**src/rtl/bidiag_band_extract_pkg.sv**
```systemverilog
`default_nettype none
// ============================================================================
// Module      : bidiag_band_extract_pkg
// Description : Shared types and constants for the bidiagonal band extractor.
//               Holds the default component width and matrix dimension, the
//               band position tags, the controller state encoding and the
//               band_slot() helper that maps a row-major element index onto
//               its band position.
// Revision    : 1.0 - initial release
// ============================================================================
package bidiag_band_extract_pkg;

    localparam int BIT_NUM = 18;
    localparam int DIM     = 4;

    // Band positions in emission order: d0,e0,d1,e1,d2,e2,d3
    localparam logic [2:0] TAG_D0 = 3'd0;
    localparam logic [2:0] TAG_E0 = 3'd1;
    localparam logic [2:0] TAG_D1 = 3'd2;
    localparam logic [2:0] TAG_E1 = 3'd3;
    localparam logic [2:0] TAG_D2 = 3'd4;
    localparam logic [2:0] TAG_E2 = 3'd5;
    localparam logic [2:0] TAG_D3 = 3'd6;

    typedef enum logic [1:0] {
        ST_COLLECT = 2'd0,
        ST_EMIT    = 2'd1,
        ST_DROP    = 2'd2
    } state_t;

    typedef struct packed {
        logic       valid;
        logic [2:0] tag;
    } band_slot_t;

    // Element k = DIM*row + col is in the band when it sits on the diagonal
    // or the superdiagonal. Its band position is 2*row + (col - row), which
    // equals the number of band elements preceding it in row-major order.
    function automatic band_slot_t band_slot(input int unsigned k);
        int unsigned row;
        int unsigned col;
        band_slot_t  slot;
        row        = k / DIM;
        col        = k % DIM;
        slot.valid = (col == row) || (col == row + 1);
        slot.tag   = 3'(row + col);
        return slot;
    endfunction

endpackage
`default_nettype wire

```
**src/rtl/bidiag_band_extract_abs_sat.sv**
```systemverilog
`default_nettype none
// ============================================================================
// Module      : bidiag_band_extract_abs_sat
// Description : Saturating two's complement magnitude. The most negative
//               input maps to the largest positive value so the result fits
//               in WIDTH-1 unsigned bits.
// Ports       : x   - signed input, WIDTH bits
//               mag - unsigned magnitude, WIDTH-1 bits
// Revision    : 1.0 - initial release
// ============================================================================
module bidiag_band_extract_abs_sat
    import bidiag_band_extract_pkg::*;
#(
    parameter int WIDTH = BIT_NUM
) (
    input  logic signed [WIDTH-1:0] x,
    output logic        [WIDTH-2:0] mag
);

    logic [WIDTH-2:0] w_negated;

    always_comb begin
        w_negated = (~x[WIDTH-2:0]) + 1'b1;
        if (x[WIDTH-1] && (x[WIDTH-2:0] == '0)) begin
            mag = '1;
        end else if (x[WIDTH-1]) begin
            mag = w_negated;
        end else begin
            mag = x[WIDTH-2:0];
        end
    end

endmodule
`default_nettype wire

```
**src/rtl/bidiag_band_extract.sv**
```systemverilog
`default_nettype none
// ============================================================================
// Module      : bidiag_band_extract
// Description : Collects a DIM*DIM row-major complex frame from the
//               bidiagonalization engine, keeps the band elements
//               (d0,e0,d1,e1,d2,e2,d3) and replays them on a ready/valid
//               stream. Tracks the largest residual magnitude left outside
//               the band and flags frames whose residual exceeds RESID_TH.
// Ports       : clk, rst_n              - clock, async active-low reset
//               s_valid, s_r, s_i       - upstream beats, no backpressure
//               m_valid, m_ready        - band element handshake
//               m_r, m_i, m_tag, m_last - band element payload
//               resid_max, resid_flag   - residual of last completed frame
//               frame_err               - pulse: short frame aborted
//               drop                    - pulse: frame arrived while emitting
// Revision    : 1.0 - initial release
// ============================================================================
module bidiag_band_extract #(
    parameter int                          BIT_NUM  = bidiag_band_extract_pkg::BIT_NUM,
    parameter int                          DIM      = bidiag_band_extract_pkg::DIM,
    parameter logic [BIT_NUM-1:0]          RESID_TH = 18'd64
) (
    input  logic                      clk,
    input  logic                      rst_n,
    input  logic                      s_valid,
    input  logic signed [BIT_NUM-1:0] s_r,
    input  logic signed [BIT_NUM-1:0] s_i,
    output logic                      m_valid,
    input  logic                      m_ready,
    output logic signed [BIT_NUM-1:0] m_r,
    output logic signed [BIT_NUM-1:0] m_i,
    output logic [2:0]                m_tag,
    output logic                      m_last,
    output logic [BIT_NUM-2:0]        resid_max,
    output logic                      resid_flag,
    output logic                      frame_err,
    output logic                      drop
);

    import bidiag_band_extract_pkg::*;

    localparam int NBEAT = DIM * DIM;
    localparam int CNT_W = $clog2(NBEAT);
    localparam int NBAND = 2 * DIM - 1;
    localparam int MAG_W = BIT_NUM - 1;
    localparam logic [CNT_W-1:0] C_LAST_BEAT = CNT_W'(NBEAT - 1);

    state_t                    r_state;
    logic [CNT_W-1:0]          r_cnt;
    logic [2:0]                r_ptr;
    logic signed [BIT_NUM-1:0] r_store_r [NBAND];
    logic signed [BIT_NUM-1:0] r_store_i [NBAND];
    logic [MAG_W-1:0]          r_acc;
    logic                      r_in_burst;

    logic [MAG_W-1:0]          w_abs_r;
    logic [MAG_W-1:0]          w_abs_i;
    logic [MAG_W-1:0]          w_contrib;
    logic [MAG_W-1:0]          w_acc_next;
    band_slot_t                w_slot;
    logic [2:0]                w_ptr_nxt;

    bidiag_band_extract_abs_sat #(.WIDTH(BIT_NUM)) u_abs_r (
        .x   (s_r),
        .mag (w_abs_r)
    );

    bidiag_band_extract_abs_sat #(.WIDTH(BIT_NUM)) u_abs_i (
        .x   (s_i),
        .mag (w_abs_i)
    );

    // Band beats only leak energy through their imaginary part; off-band
    // beats contribute both components. Beat 0 restarts the running max.
    always_comb begin
        w_slot    = band_slot(32'(r_cnt));
        w_ptr_nxt = r_ptr + 3'd1;
        if (w_slot.valid) begin
            w_contrib = w_abs_i;
        end else begin
            w_contrib = (w_abs_r > w_abs_i) ? w_abs_r : w_abs_i;
        end
        if ((r_cnt == '0) || (w_contrib > r_acc)) begin
            w_acc_next = w_contrib;
        end else begin
            w_acc_next = r_acc;
        end
    end

    always_ff @(posedge clk or negedge rst_n) begin
        if (!rst_n) begin
            r_state    <= ST_COLLECT;
            r_cnt      <= '0;
            r_ptr      <= '0;
            r_acc      <= '0;
            r_in_burst <= 1'b0;
            for (int n = 0; n < NBAND; n++) begin
                r_store_r[n] <= '0;
                r_store_i[n] <= '0;
            end
            m_valid    <= 1'b0;
            m_r        <= '0;
            m_i        <= '0;
            m_tag      <= '0;
            m_last     <= 1'b0;
            resid_max  <= '0;
            resid_flag <= 1'b0;
            frame_err  <= 1'b0;
            drop       <= 1'b0;
        end else begin
            frame_err <= 1'b0;
            drop      <= 1'b0;
            case (r_state)
                ST_COLLECT: begin
                    if (s_valid) begin
                        if (w_slot.valid) begin
                            r_store_r[w_slot.tag] <= s_r;
                            r_store_i[w_slot.tag] <= s_i;
                        end
                        r_acc <= w_acc_next;
                        if (r_cnt == C_LAST_BEAT) begin
                            r_cnt      <= '0;
                            resid_max  <= w_acc_next;
                            resid_flag <= ({1'b0, w_acc_next} > RESID_TH);
                            r_state    <= ST_EMIT;
                            r_ptr      <= '0;
                            r_in_burst <= 1'b0;
                            // d0 arrives on beat 0, so its slot is already
                            // written by the time the last beat lands.
                            m_valid    <= 1'b1;
                            m_r        <= r_store_r[0];
                            m_i        <= r_store_i[0];
                            m_tag      <= TAG_D0;
                            m_last     <= 1'b0;
                        end else begin
                            r_cnt <= r_cnt + 1'b1;
                        end
                    end else if (r_cnt != '0) begin
                        frame_err <= 1'b1;
                        r_cnt     <= '0;
                    end
                end

                ST_EMIT: begin
                    // First beat of any burst seen while emitting is a
                    // discarded frame; this includes a burst starting in
                    // the very cycle emission completes.
                    r_in_burst <= s_valid;
                    if (s_valid && !r_in_burst) begin
                        drop <= 1'b1;
                    end
                    if (m_ready) begin
                        if (r_ptr == TAG_D3) begin
                            m_valid <= 1'b0;
                            m_last  <= 1'b0;
                            m_r     <= '0;
                            m_i     <= '0;
                            m_tag   <= '0;
                            r_ptr   <= '0;
                            r_state <= s_valid ? ST_DROP : ST_COLLECT;
                        end else begin
                            r_ptr  <= w_ptr_nxt;
                            m_r    <= r_store_r[w_ptr_nxt];
                            m_i    <= r_store_i[w_ptr_nxt];
                            m_tag  <= w_ptr_nxt;
                            m_last <= (w_ptr_nxt == TAG_D3);
                        end
                    end
                end

                ST_DROP: begin
                    if (!s_valid) begin
                        r_state <= ST_COLLECT;
                    end
                end

                default: begin
                    r_state <= ST_COLLECT;
                end
            endcase
        end
    end

endmodule
`default_nettype wire

```
**config.mk**
```make
export PLATFORM = asap7
export DESIGN_NAME = bidiag_band_extract
export DESIGN_NICKNAME = d
export VERILOG_FILES = /design/src/rtl/bidiag_band_extract_pkg.sv /design/src/rtl/bidiag_band_extract_abs_sat.sv /design/src/rtl/bidiag_band_extract.sv
export SDC_FILE = /design/constraint.sdc
export NUM_CORES = 1
export LEC_CHECK = 0
export ABC_AREA = 1
export BUFFER_PORTS_ARGS = -buffer_cell BUFx3_ASAP7_75t_R
export CORE_UTILIZATION = 67
export CORNER = WC
export CTS_BUF_LIST = BUFx4_ASAP7_75t_R BUFx8_ASAP7_75t_R
export CTS_CLUSTER_DIAMETER = 15
export DETAILED_ROUTE_END_ITERATION = 7
export PLACE_DENSITY_LB_ADDON = 0.05
export SLEW_MARGIN = 20
export SYNTH_ARGS = -nofsm -noshare
export SYNTH_HDL_FRONTEND = slang
export SYNTH_SLANG_ARGS = --single-unit
```
**constraint.sdc**
```tcl
# times in ps, capacitances in fF
create_clock -name clk -period 3210 [get_ports clk]
set_input_delay 321 -clock clk [delete_from_list [all_inputs] [get_ports clk]]
set_output_delay 321 -clock clk [all_outputs]
set_load 0.5 [all_outputs]
```
Word level (Yosys, flattened, before mapping)
Index checks and enable logic that the tools add are counted. W data, S select, Z words.

Reductions and logical operators: 22. Equal/unequal tests: 12. Bitwise logic cells: 4. Mux-type cells: 58. $add $sub $neg: 6. Magnitude comparators: 6.

Operators by type and width (count): $bwmux W126 (2); $mux W18 (13); $mux W17 (7); $bmux W18 S3 (2); $pmux W18 S2 (2); $demux W18 S3 (1); $add A17 B1 Y17 const B (2); $gt A17 B17 Y1 (2); $logic_not A17 Y1 (2); $not A17 Y17 (2); $gt A17 B7 Y1 const B (1); $mux W1 (13); $mux W2 (6); $mux W3 (4); $mux W4 (3); $ne A2 B2 Y1 const B (5); $reduce_and A5 Y1 (2); $reduce_and A3 Y1 (3); $ge A4 B4 Y1 const B (2); $not A3 Y4 (2); $eq A3 B3 Y1 const B (2); $pmux W1 S2 (3); $pmux W2 S3 (1); $pmux W3 S2 (1); 19 further kinds (25).

Word-level logic and storage cells: 135. Input port bits: 40. Output and inout bits: 61. Register bits after elaboration: 337.

Longest topological paths before layout
Gate-level depths: netlist (run 1).

Depth after elaboration: 11. Mapped depth: 34. Mapped depth without buffers: 32.

By module
Synthesis (run 1) repeated with hierarchy kept, for this count alone.

Cell total of the unflattened synthesis: 2264. Area, all modules: 305.713 µm².

By module, submodules not included: bidiag_band_extract (area an instance 283.144 µm², instances 1, cells each 2046); bidiag_band_extract_abs_sat (area an instance 11.285 µm², instances 2, cells each 109).

Least setup slack after synthesis (run 1)
No wires, ideal clock.

Path type: in2reg. Start point: in s_i[0]. End point: reg resid_flag. Library setup time: 37.1 ps. Data arrival time: 1329.0 ps. Required time: 3172.9 ps. Path slack: 1843.9 ps. Path buffers: 2. Stages on the path: 31. Cells stage by stage: BUFx3 NOR2x2 NAND2x2 NOR2x2 NAND3x2 BUFx6f OAI21x1 XOR2x2 NOR2x1 NAND2x1 INVx1 AND2x2 NOR2x1 NOR2x1 OAI21x1 NOR2x2 NAND2x2 AOI21x1 NOR2x1 NAND2x2 NOR2x2 NAND2x2 INVx2 OAI21x1 AOI21x1 NOR2x2 NAND2x2 AOI21x1 NAND2x2 NOR3x1 AOI21x1.

Cells in the longest elaborated chain, start to end: 11. Elaborated cells on any way between the ends: 13.

RTL lines: start: declaration (RTL line bidiag_band_extract.sv:27) `input logic signed [BIT_NUM-1:0] s_i,`; $not A17 Y17 (RTL line bidiag_band_extract_abs_sat.sv:23) `w_negated = (~x[WIDTH-2:0]) + 1'b1;`; $add A17 B1 Y17 (RTL line bidiag_band_extract_abs_sat.sv:23); $mux W17 (RTL line bidiag_band_extract_abs_sat.sv:26) `end else if (x[WIDTH-1]) begin`; $mux W17 (*) (RTL line bidiag_band_extract_abs_sat.sv:24) `if (x[WIDTH-1] && (x[WIDTH-2:0] == '0)) begin`; $gt A17 B17 Y1 (RTL line bidiag_band_extract.sv:81) `w_contrib = (w_abs_r > w_abs_i) ? w_abs_r : w_abs_i;`; $mux W17 (RTL line bidiag_band_extract.sv:81); $mux W17 (*) (RTL line bidiag_band_extract.sv:78) `if (w_slot.valid) begin`; $gt A17 B17 Y1 (RTL line bidiag_band_extract.sv:83) `if ((r_cnt == '0) || (w_contrib > r_acc)) begin`; $logic_or A1 B1 Y1 (RTL line bidiag_band_extract.sv:83); $mux W17 (*) (RTL line bidiag_band_extract.sv:83); $gt A17 B7 Y1 (*) (RTL line bidiag_band_extract.sv:124) `resid_flag <= ({1'b0, w_acc_next} > RESID_TH);`; end signal: assignment (RTL line bidiag_band_extract.sv:124); end: declaration (RTL line bidiag_band_extract.sv:35) `output logic resid_flag,`.

Every way passes the cells marked *; elsewhere a longest branch is shown, timed or not. A chain may end at the register's enable or synchronous reset.

Final worst setup path (run 1)
Start point: in s_r[17]. End point: reg resid_flag.

Cells in the longest elaborated chain, start to end: 9. Elaborated cells on any way between the ends: 10.

RTL lines: start: declaration (RTL line bidiag_band_extract.sv:26) `input logic signed [BIT_NUM-1:0] s_r,`; $mux W17 or $logic_and A1 B1 Y1 (tied branches) (RTL line bidiag_band_extract_abs_sat.sv:26, bidiag_band_extract_abs_sat.sv:24); $mux W17 (*) (RTL line bidiag_band_extract_abs_sat.sv:24); $gt A17 B17 Y1 (RTL line bidiag_band_extract.sv:81); $mux W17 (*) (RTL line bidiag_band_extract.sv:81); $mux W17 (*) (RTL line bidiag_band_extract.sv:78); $gt A17 B17 Y1 (RTL line bidiag_band_extract.sv:83); $logic_or A1 B1 Y1 (RTL line bidiag_band_extract.sv:83); $mux W17 (*) (RTL line bidiag_band_extract.sv:83); $gt A17 B7 Y1 (*) (RTL line bidiag_band_extract.sv:124).

Marked as above.

==> impl_metrics.toml, run 1 <==
[final_layout]
area_growth_pct = 9.222
layout.nets = 2741
final_cells = 2876
antenna_cells_inserted = 0
fillers = 2468
drive_above_1_share_pct = 15.27
post-route-util_pct = 74.09

[clocking]
cts_resized = 0
cts_tree = "done"
hold_buffers = 0
postCtsSetupRepairBufs = 0
path_clk_slew_ps = 21
clock_latency_ps = 126
clk_path_buf_depth = 3
htreeDepth = 2
root_buffer = "BUFx8"
cts_num_sinks = 337
cts-buffers-inserted = 43

[place]
placedCellCount = 2808
dp_hpwl_mm = 4.948
gp_congestion = 0.6330
port_buffers = 100

[job]
cap_violations = 0

[timing]
slew_headroom_pct = 18.02
rsz0062_at_grt = "false"
holdWs_ps = 89.49
drv_slew = 0
finalCriticalPeriod_ps = 1700
final-hold-violation-count = 0
finClkSkew_ps = 9.902
finalSetupTns_ps = 0
fmax_ghz = 0.5884
final.period_utilization_pct = 52.95
worstMarginPinSlew_ps = 262.3
setup_viol = 0

[grt]
track_usage_pct = 15.57
grt_start_max_net_pins = 88
grt_first_pass_wirelength_mm = 11.03
grt-ovfl-total = 0
grt_pass1_vias = 19870

[synth]
synthTopCellsByArea = "DFFASRHQNx1 41%, NOR2x1 11%, AO21x1 9.9%, NAND2x1 4.6%, AOI21x1 4.6%"
synth_common_cells = "408 x NOR2x1, 353 x AO21x1, 337 x DFFASRHQNx1, 314 x INVx1, 163 x NAND2x1"
synthArstFlopShare_pct = 100.0
synth_seq_cells = 337
synth_most_common_cell = "NOR2x1"
yosysTopAreaCell = "DFFASRHQNx1"
ys_types = 38
syn_inst = 2342
synth_top_area_share_pct = 41.08
yosys_most_used_dff = "DFFASRHQNx1"
synth_area_um2 = 311.0
avgSynthCellArea_um2 = 0.1328
ys_seq_area_share_pct = 41.08
yosysWarnings = 1

[floorplanning]
ios = 101
dieArea_um2 = 554.3
initial_core_util_pct = 67.84
die_h_um = 23.54
die_x_um = 23.54
rows = 79
core_area_um2 = 458.4

[routing]
vias = 21940
route.final.wire_length_mm = 7.179
postRouteAntennaNets = 0
via_per_inst = 7.627
drt_iter0_drc = 581
drcViolationCount = 0
wl_per_cell_um = 2.496
firstDrtPassIters = 5

[min_path]
hold_path_class = "reg2reg"
min_to = "resid_max[16]"
min-delay-start = "resid_max[16]"
whs_path_depth = 1

[critical_path]
cpMostUsedCell = "NAND2x1"
r2r-start = "r_cnt[1]"
r2r_slack_ps = 2125
max_stage_delay_ps = 121
crit_arrival_ps = 1788
cp-start-kind = "input pin"
criticalPathCategory = "in2reg"
cp_data_required_time_ps = 3298
timing.rr.end = "resid_flag"
slowest_stage = "BUFx2"
end_kind = "flop"
critPathMaxFanout = 26
r2r_cells = 19

[power_and_ir_drop]
p_per_area_nw_per_um2 = 1541
p_leak_uw = 3.166
ir_drop_uv = 965.3

[outcome]
outcome = "completed"
## worst max path at each step
stage	start	endpoint	slack [ps]	cells past startpoint
3_3_place_gp	s_r[17]	resid_flag	1443	29
3_5_place_dp	s_r[17]	resid_flag	1412	29
2_1_floorplan	s_i[0]	resid_flag	1844	31
6_report	s_r[17]	resid_flag	1510	29
4_1_cts	s_r[17]	resid_flag	1542	29
5_1_grt	s_r[17]	resid_flag	1473	29
## routing by layer
layer	GRT usage (%)	vias up	wire, µm
M3	31.82	1790	3533
M5	3.154	2	210
M7	0	-	0
M4	4.541	169	1150
M1	-	7932	-
M6	0	0	5
M2	37.18	12040	2279
## sequential cells by signal, indices dropped and copies added (netlist names), 2 cells and up
signal / count
r_acc: 17
r_cnt: 4
resid_max: 17
r_state: 2
r_store_i: 126
r_store_r: 126
m_r: 18
r_ptr: 3
m_i: 18
## critical path: cells and delay by family
| kind | cells | cell delay (ps) |
|---|---|---|
| buffers and inverters | 8 | 521 |
| xor gates and xnor gates | 1 | 58 |
| AOI/OAI and AO/OA | 4 | 161 |
| and+or+nand+nor | 16 | 698 |
## stage by stage
step           area, µm²  total power (µW)  worst slack (ps)
6_report           339.7             523.5              1510
5_1_grt            339.7             541.5              1473
4_1_cts            338.4             518.4              1542
3_5_place_dp       328.8             441.6              1412
3_3_place_gp       328.8             437.5              1443
2_1_floorplan      325.7             401.1              1844
## power by group
| group | switching, µW | internal, µW | total [µW] |
|---|---|---|---|
| clock network | 34.0 | 43.2 | 77.3 |
| logic | 149 | 118 | 269 |
| registers | 28.0 | 148 | 177 |
## kinds of logic after synthesis
group / Yosys count / share of synthesized area [%]
and+or+nand+nor: 770 / 23.99
AOI/OAI and AO/OA: 728 / 24.70
buffers and inverters: 480 / 8.866
DFF: 337 / 41.08
xor gates and xnor gates: 26 / 1.350
other: 1 / 0.01407
## area by class of cell
class	instances	area (µm²)	share of cell area, %
clock buffers	57	9.171	2.700
clock inverters	5	0.4520	0.1331
inverters	318	14.13	4.160
multi-input cells	1524	155.6	45.81
flip-flops and latches	337	127.8	37.61
well taps	158	4.607	1.356
tie cells	337	14.74	4.340
repair buffers	140	13.19	3.885
## placed cells by master, fill, tap and decap left out, types with 2 or more instances in the layout
master       Yosys  layout
BUFx4            0      11
AO221x1         32      32
NAND3x1         53      53
TIEHIx1          1     337
BUFx12f          1       2
OA22x2          19      19
NOR2x1         408     408
INVx6            1       2
AO21x1         353     353
AND3x1          34      34
INVx1          314     309
BUFx5            1      11
OA211x2         13      13
OR5x1            2       2
NAND3x2          3       3
XOR2x2          21      21
NOR2x2          14      14
XNOR2x2          3       3
NOR3x1          10      10
DFFASRHQNx1    337     337
AND5x1           2       2
BUFx3           15     102
AOI21x1        122     122
OAI21x1         81      81
AND2x2          57      57
INVx3            0       3
BUFx8            0      46
OAI22x1         45      45
AOI22x1          6       6
BUFx2          125      19
INVx2            3       6
BUFx6f          14       3
OA21x2          54      54
NAND2x2         19      19
AO32x1           3       3
NAND2x1        163     163
OR3x1            4       4
INVx4            0       3
Note: power is estimated with default switching activity, not from simulation.
==> inputs of run 2 (changes only) <==
CORE_UTILIZATION = 64   (was 67)
clock period = 1700 ps   (was 3210 ps; I/O delays follow)
==> run 2 against run 1 <==
Net effect:
- the run now ends with max-slew violations unresolved
- register-to-register slack worse by 1400 ps
- final area is 0.88% higher
- first-iteration DRC count is 1.0% lower
- worst setup slack worse by 1200 ps
- clock-buffer cell count is 8 higher
- flip-flop and latch count stayed put
- final cell count is 0.73% higher
- sequential share of layout area is 0.33 points lower
- hold slack worse by 51 ps
- non-clock buffer count is 9 higher
- clock skew is 0.40 ps higher
- sequential power is 89% higher
- critical path type unchanged
- critical endpoint unchanged
- largest cell class unchanged
- largest power group unchanged
==> impl_metrics.toml, run 2 (synthesized netlist as in run 1, its figures left out) <==
[final_layout]
drive_above_1_share_pct = 15.76
antenna_cells_inserted = 0
area_growth_pct = 10.19
layout_commonest_cell = "NOR2x1"
top_regs = "r_store_i: 126 flops, r_store_r: 126 flops"
fillers = 2564
mostFrequentLayoutCells = "408 x NOR2x1, 353 x AO21x1, 337 x DFFASRHQNx1, 337 x TIEHIx1, 310 x INVx1"
layout.nets = 2749
multi_input_area_um2 = 155.6
seq_area_um2 = 127.8

[routing]
vias = 22180
route.final.wire_length_mm = 7.288
postRouteAntennaNets = 0
firstDrtPassIters = 4
wl_per_cell_um = 2.516
drcViolationCount = 0
wl_m4_mm = 1.113
drt_iter0_drc = 575
drt-m2-wl_mm = 2.423
m3WireLength_mm = 3.597
via_per_inst = 7.654

[critical_path]
crit_arrival_ps = 1487
cp_data_required_time_ps = 1785
cp-start-kind = "input pin"
slowest_stage = "BUFx2"
cpMostUsedCell = "NAND2x1"
end_kind = "flop"
critPathMaxFanout = 23
max_stage_delay_ps = 127
criticalPathCategory = "in2reg"

[grt]
grt_first_pass_wirelength_mm = 11.07
track_usage_pct = 15.05
grt_pass1_vias = 19700
grt_start_max_net_pins = 99
grt-ovfl-total = 0

[timing]
drv_slew = 28
finalCriticalPeriod_ps = 1401
finClkSkew_ps = 10.30
final-hold-violation-count = 0
fin_ws_ps = 298.7
final.period_utilization_pct = 82.43
slew_headroom_pct = -10.03
finalSetupTns_ps = 0
worstMarginPinSlew_ps = 352.1
setup_viol = 0
rsz0062_at_grt = "false"
fmax_ghz = 0.7136

[clocking]
cts_tree = "done"
htreeDepth = 2
cts_num_sinks = 337
clk_path_buf_depth = 3
clock_latency_ps = 124
root_buffer = "BUFx8"
cts-buffers-inserted = 42
postCtsSetupRepairBufs = 0
cts_resized = 0
path_clk_slew_ps = 21
hold_buffers = 0

[min_path]
hold_path_class = "in2async"

[floorplanning]
die_h_um = 24.04
rows = 81
ios = 101
initial_core_util_pct = 64.70
die_x_um = 24.04
dieArea_um2 = 578.1
core_area_um2 = 480.7

[place]
gp_congestion = 0.6154
dp_hpwl_mm = 5.051
port_buffers = 100
place_ws_ps = 188.0

[outcome]
outcome = "complete, but fails checks"
violations = "max-slew violations"

[power_and_ir_drop]
p_per_area_nw_per_um2 = 2911
p_leak_uw = 3.232
ir_drop_uv = 1921

[job]
cap_violations = 0
## run 2: worst max-delay path: cells and delay by family
family	cells	cell delay [ps]
buffers and inverters	6	315
AO/OA/AOI/OAI	4	152
AND/OR/NAND/NOR	19	774
XOR/XNOR	1	58
## run 2: path summary, 6_finish.rpt
check / from / endpoint / slack [ps] / cells past startpoint
hold / removal: rst_n / r_store_r[56] / 39 / 1
setup / recovery: s_r[0] / resid_flag / 299 / 30
max in group asynchronous: rst_n / r_store_i[79] / 1309 / 4
setup reg to reg: r_cnt[1] / resid_flag / 685 / 22
min in group clk: s_r[2] / r_store_r[38] / 87 / 2
hold reg to reg: resid_max[16] / resid_max[16] / 90 / 1
## run 2: metal layers
layer	track usage, %	share of wire (%)	vias to the layer above
M2	37.17	33	12260
M1	-	-	7956
M7	0	0	-
M3	30.40	49	1799
M4	4.124	15	161
M6	0	0	0
M5	2.466	2.1	4
## run 2: metrics by stage
step           total power, µW  cell area [µm²]  instances  util, %  hold slack (ps)
6_report                 997.4            342.7       2897    71.29            38.53
5_1_grt                   1030            342.7       2897    71.29            34.85
4_1_cts                  989.3            340.3       2886    70.80            39.74
3_5_place_dp             832.6            329.5       2816    68.55            89.40
3_3_place_gp             825.5            329.0       2812    68.45            90.99
2_1_floorplan            754.7            325.7       2678        -            80.30
## run 2: where the power goes
| group | internal [µW] | leakage (µW) | total, µW | switching (µW) |
|---|---|---|---|---|
| Clock | 92.1 | 0.199 | 158 | 65.5 |
| Combinational | 223 | 2.20 | 506 | 281 |
| Sequential | 279 | 0.836 | 334 | 53.7 |
| Total | 594 | 3.23 | 997 | 400 |
## run 2: layout make-up
type | count | share of cell area, %
tap | 162 | 1.379
clock inverter | 5 | 0.1149
multi-input combinational | 1524 | 45.41
sequential | 337 | 37.28
inverter | 318 | 4.119
timing repair buffer | 149 | 4.349
tie | 337 | 4.302
clock buffer | 65 | 3.042
==> inputs of run 3 (changes only) <==
ABC_AREA = 0   (was 1)
clock period = 1438 ps   (was 1700 ps; I/O delays follow)
==> run 3 against run 2 <==
Net effect:
- the flow now finishes without violations
- final area down 5.4%
- final cell count down 12%
- worst setup slack worse by 130 ps
- utilization is 1.0 points higher
- routed wire length shrank 9.4%
- register-to-register slack worse by 370 ps
- sequential power grew 3%
- global-route usage decreased by 0.44 points
- first-iteration DRC count up 2.8%
- via count is 5.7% lower
- critical path type unchanged
- critical endpoint unchanged
- largest power group unchanged
==> impl_metrics.toml, run 3 <==
[outcome]
outcome = "completed"

[timing]
worstMarginPinSlew_ps = 264.7
final.period_utilization_pct = 88.45
finalSetupTns_ps = 0
finalCriticalPeriod_ps = 1272
drv_slew = 0
rsz0062_at_grt = "false"
final-hold-violation-count = 0
setup_viol = 0
fmax_ghz = 0.7862
finClkSkew_ps = 9.067
slew_headroom_pct = 17.29

[synth]
syn_inst = 2008
synth_most_common_cell = "DFFASRHQNx1"
yosys_most_used_dff = "DFFASRHQNx1"
yosysTopAreaCell = "DFFASRHQNx1"
ys_types = 43
avgSynthCellArea_um2 = 0.1446
synth_top_area_share_pct = 43.99
synth_seq_cells = 337
synthTopCellsByArea = "DFFASRHQNx1 44%, AO21x1 8.6%, NOR2x1 5.9%, OA21x2 4.7%, NAND2x1 4.4%"
synth_common_cells = "337 x DFFASRHQNx1, 285 x AO21x1, 197 x NOR2x1, 169 x BUFx2, 145 x NAND2x1"
yosysWarnings = 1
ys_seq_area_share_pct = 43.99
synthArstFlopShare_pct = 100.0
synth_area_um2 = 290.4

[grt]
grt_pass1_vias = 18560
grt_first_pass_wirelength_mm = 10.14
grt_start_max_net_pins = 101
track_usage_pct = 14.61
grt-ovfl-total = 0

[routing]
wl_m4_um = 984
vias = 20910
drcViolationCount = 0
m3WireLength_mm = 3.280
postRouteAntennaNets = 0
via_per_inst = 8.215
drt_iter0_drc = 591
wl_per_cell_um = 2.593
firstDrtPassIters = 4
route.final.wire_length_mm = 6.600
drt-m2-wl_mm = 2.173

[final_layout]
top_regs = "r_store_i: 126 flops, r_store_r: 126 flops"
drive_above_1_share_pct = 30.64
final_cells = 2545
fillers = 2258
antenna_cells_inserted = 0
layout.nets = 2397
stdcell_area_um2 = 324.1
mostFrequentLayoutCells = "337 x DFFASRHQNx1, 337 x TIEHIx1, 285 x AO21x1"
area_growth_pct = 11.58

[min_path]
hold_path_class = "in2async"

[job]
cap_violations = 0

[power_and_ir_drop]
p_leak_uw = 3.207
ir_drop_uv = 1986
finalPower_uw = 1046
p_per_area_nw_per_um2 = 3227

[clocking]
clk_path_buf_depth = 3
hold_buffers = 0
htreeDepth = 2
path_clk_slew_ps = 21
cts-buffers-inserted = 43
postCtsSetupRepairBufs = 0
cts_resized = 0
clock_latency_ps = 124
cts_num_sinks = 337
root_buffer = "BUFx8"
cts_tree = "done"

[floorplanning]
core_area_um2 = 448.1
ios = 101
rows = 78
initial_core_util_pct = 64.82
die_x_um = 23.30
dieArea_um2 = 543.0
die_h_um = 23.30

[critical_path]
criticalPathCategory = "in2reg"
r2r_slack_ps = 320
critPathMaxFanout = 25
r2r-start = "r_cnt[2]"
crit_arrival_ps = 1384
end_kind = "flop"
cp-start-kind = "input pin"
timing.rr.end = "resid_flag"
cp_data_required_time_ps = 1550
r2r_cells = 16

[place]
gp_congestion = 0.6419
dp_hpwl_mm = 4.233
placedCellCount = 2454
port_buffers = 100
place_area_um2 = 308.2
==> run 3: worst max path at each step <==
stage | slack [ps] | endpoint | start | cells past startpoint
finish | 166 | resid_flag | s_i[13] | 20
global route | 136 | r_acc[1] | s_i[13] | 21
CTS | 190 | resid_flag | s_i[13] | 20
detailed placement | 63 | r_acc[8] | s_i[13] | 21
global placement | 76 | resid_max[3] | s_i[13] | 21
floorplan | 199 | resid_flag | s_r[9] | 23
==> run 3: critical path, stage by stage <==
cell and delay [ps]:
BUFx3 38, OR4x1 82, NOR3x1 69, NAND2x1 59, BUFx3 67, NAND2x1 57, XNOR2x2 70, OR2x2 36
OR5x1 84, AOI21x1 84, BUFx2 70, AO221x1 46, AND2x2 29, AND5x1 65, AND5x1 62, AO31x2 59
NOR3x2 78, OA21x2 56, OR5x1 75, OA21x2 40
==> run 3: final cells by class <==
| cell class | instances | area [µm²] | area share, % |
|---|---|---|---|
| Multi-Input combinational cell | 1376 | 143.8 | 44.38 |
| Sequential cell | 337 | 127.8 | 39.42 |
| Timing Repair Buffer | 152 | 16.18 | 4.994 |
| Tie cell | 337 | 14.74 | 4.549 |
| Clock buffer | 71 | 11.69 | 3.608 |
| Inverter | 110 | 4.841 | 1.494 |
| Tap cell | 156 | 4.549 | 1.404 |
| Clock inverter | 6 | 0.4957 | 0.1530 |
==> run 3: stage by stage <==
| stage | hold WS, ps | setup WS (ps) | util [%] |
|---|---|---|---|
| after floorplan | 79.08 | 198.9 | - |
| after global placement | 81.83 | 76.20 | 68.71 |
| after detailed placement | 83.82 | 63.07 | 68.78 |
| after CTS | 11.13 | 189.5 | 71.50 |
| after global routing | 2.411 | 136.4 | 72.33 |
| final | 10.41 | 166.1 | 72.33 |
==> run 3: logic make-up after synthesis <==
kind of cell / share of synthesized area (%)
flops: 43.99
compound gates: 27.77
xor+xnor: 2.048
fa+ha+maj: 0.1807
other cells: 0.01506
buf+inv: 6.481
simple gates: 19.52
==> run 3: report_power, final <==
group	total [µW]	leakage (µW)	switching, µW	internal [µW]
Combinational	501	2.06	237	262
Clock	202	0.226	79.2	123
Sequential	343	0.923	49.3	293
Total	1050	3.21	366	677
==> run 3: per-layer routing <==
layer / part of all wire [%] / GRT usage [%] / vias up
M1: - / - / 7364
M2: 33 / 35.57 / 11620
M3: 50 / 30.14 / 1765
M5: 2.4 / 2.768 / 0
M7: 0 / 0 / -
M6: 0 / 0 / 0
M4: 15 / 3.295 / 160
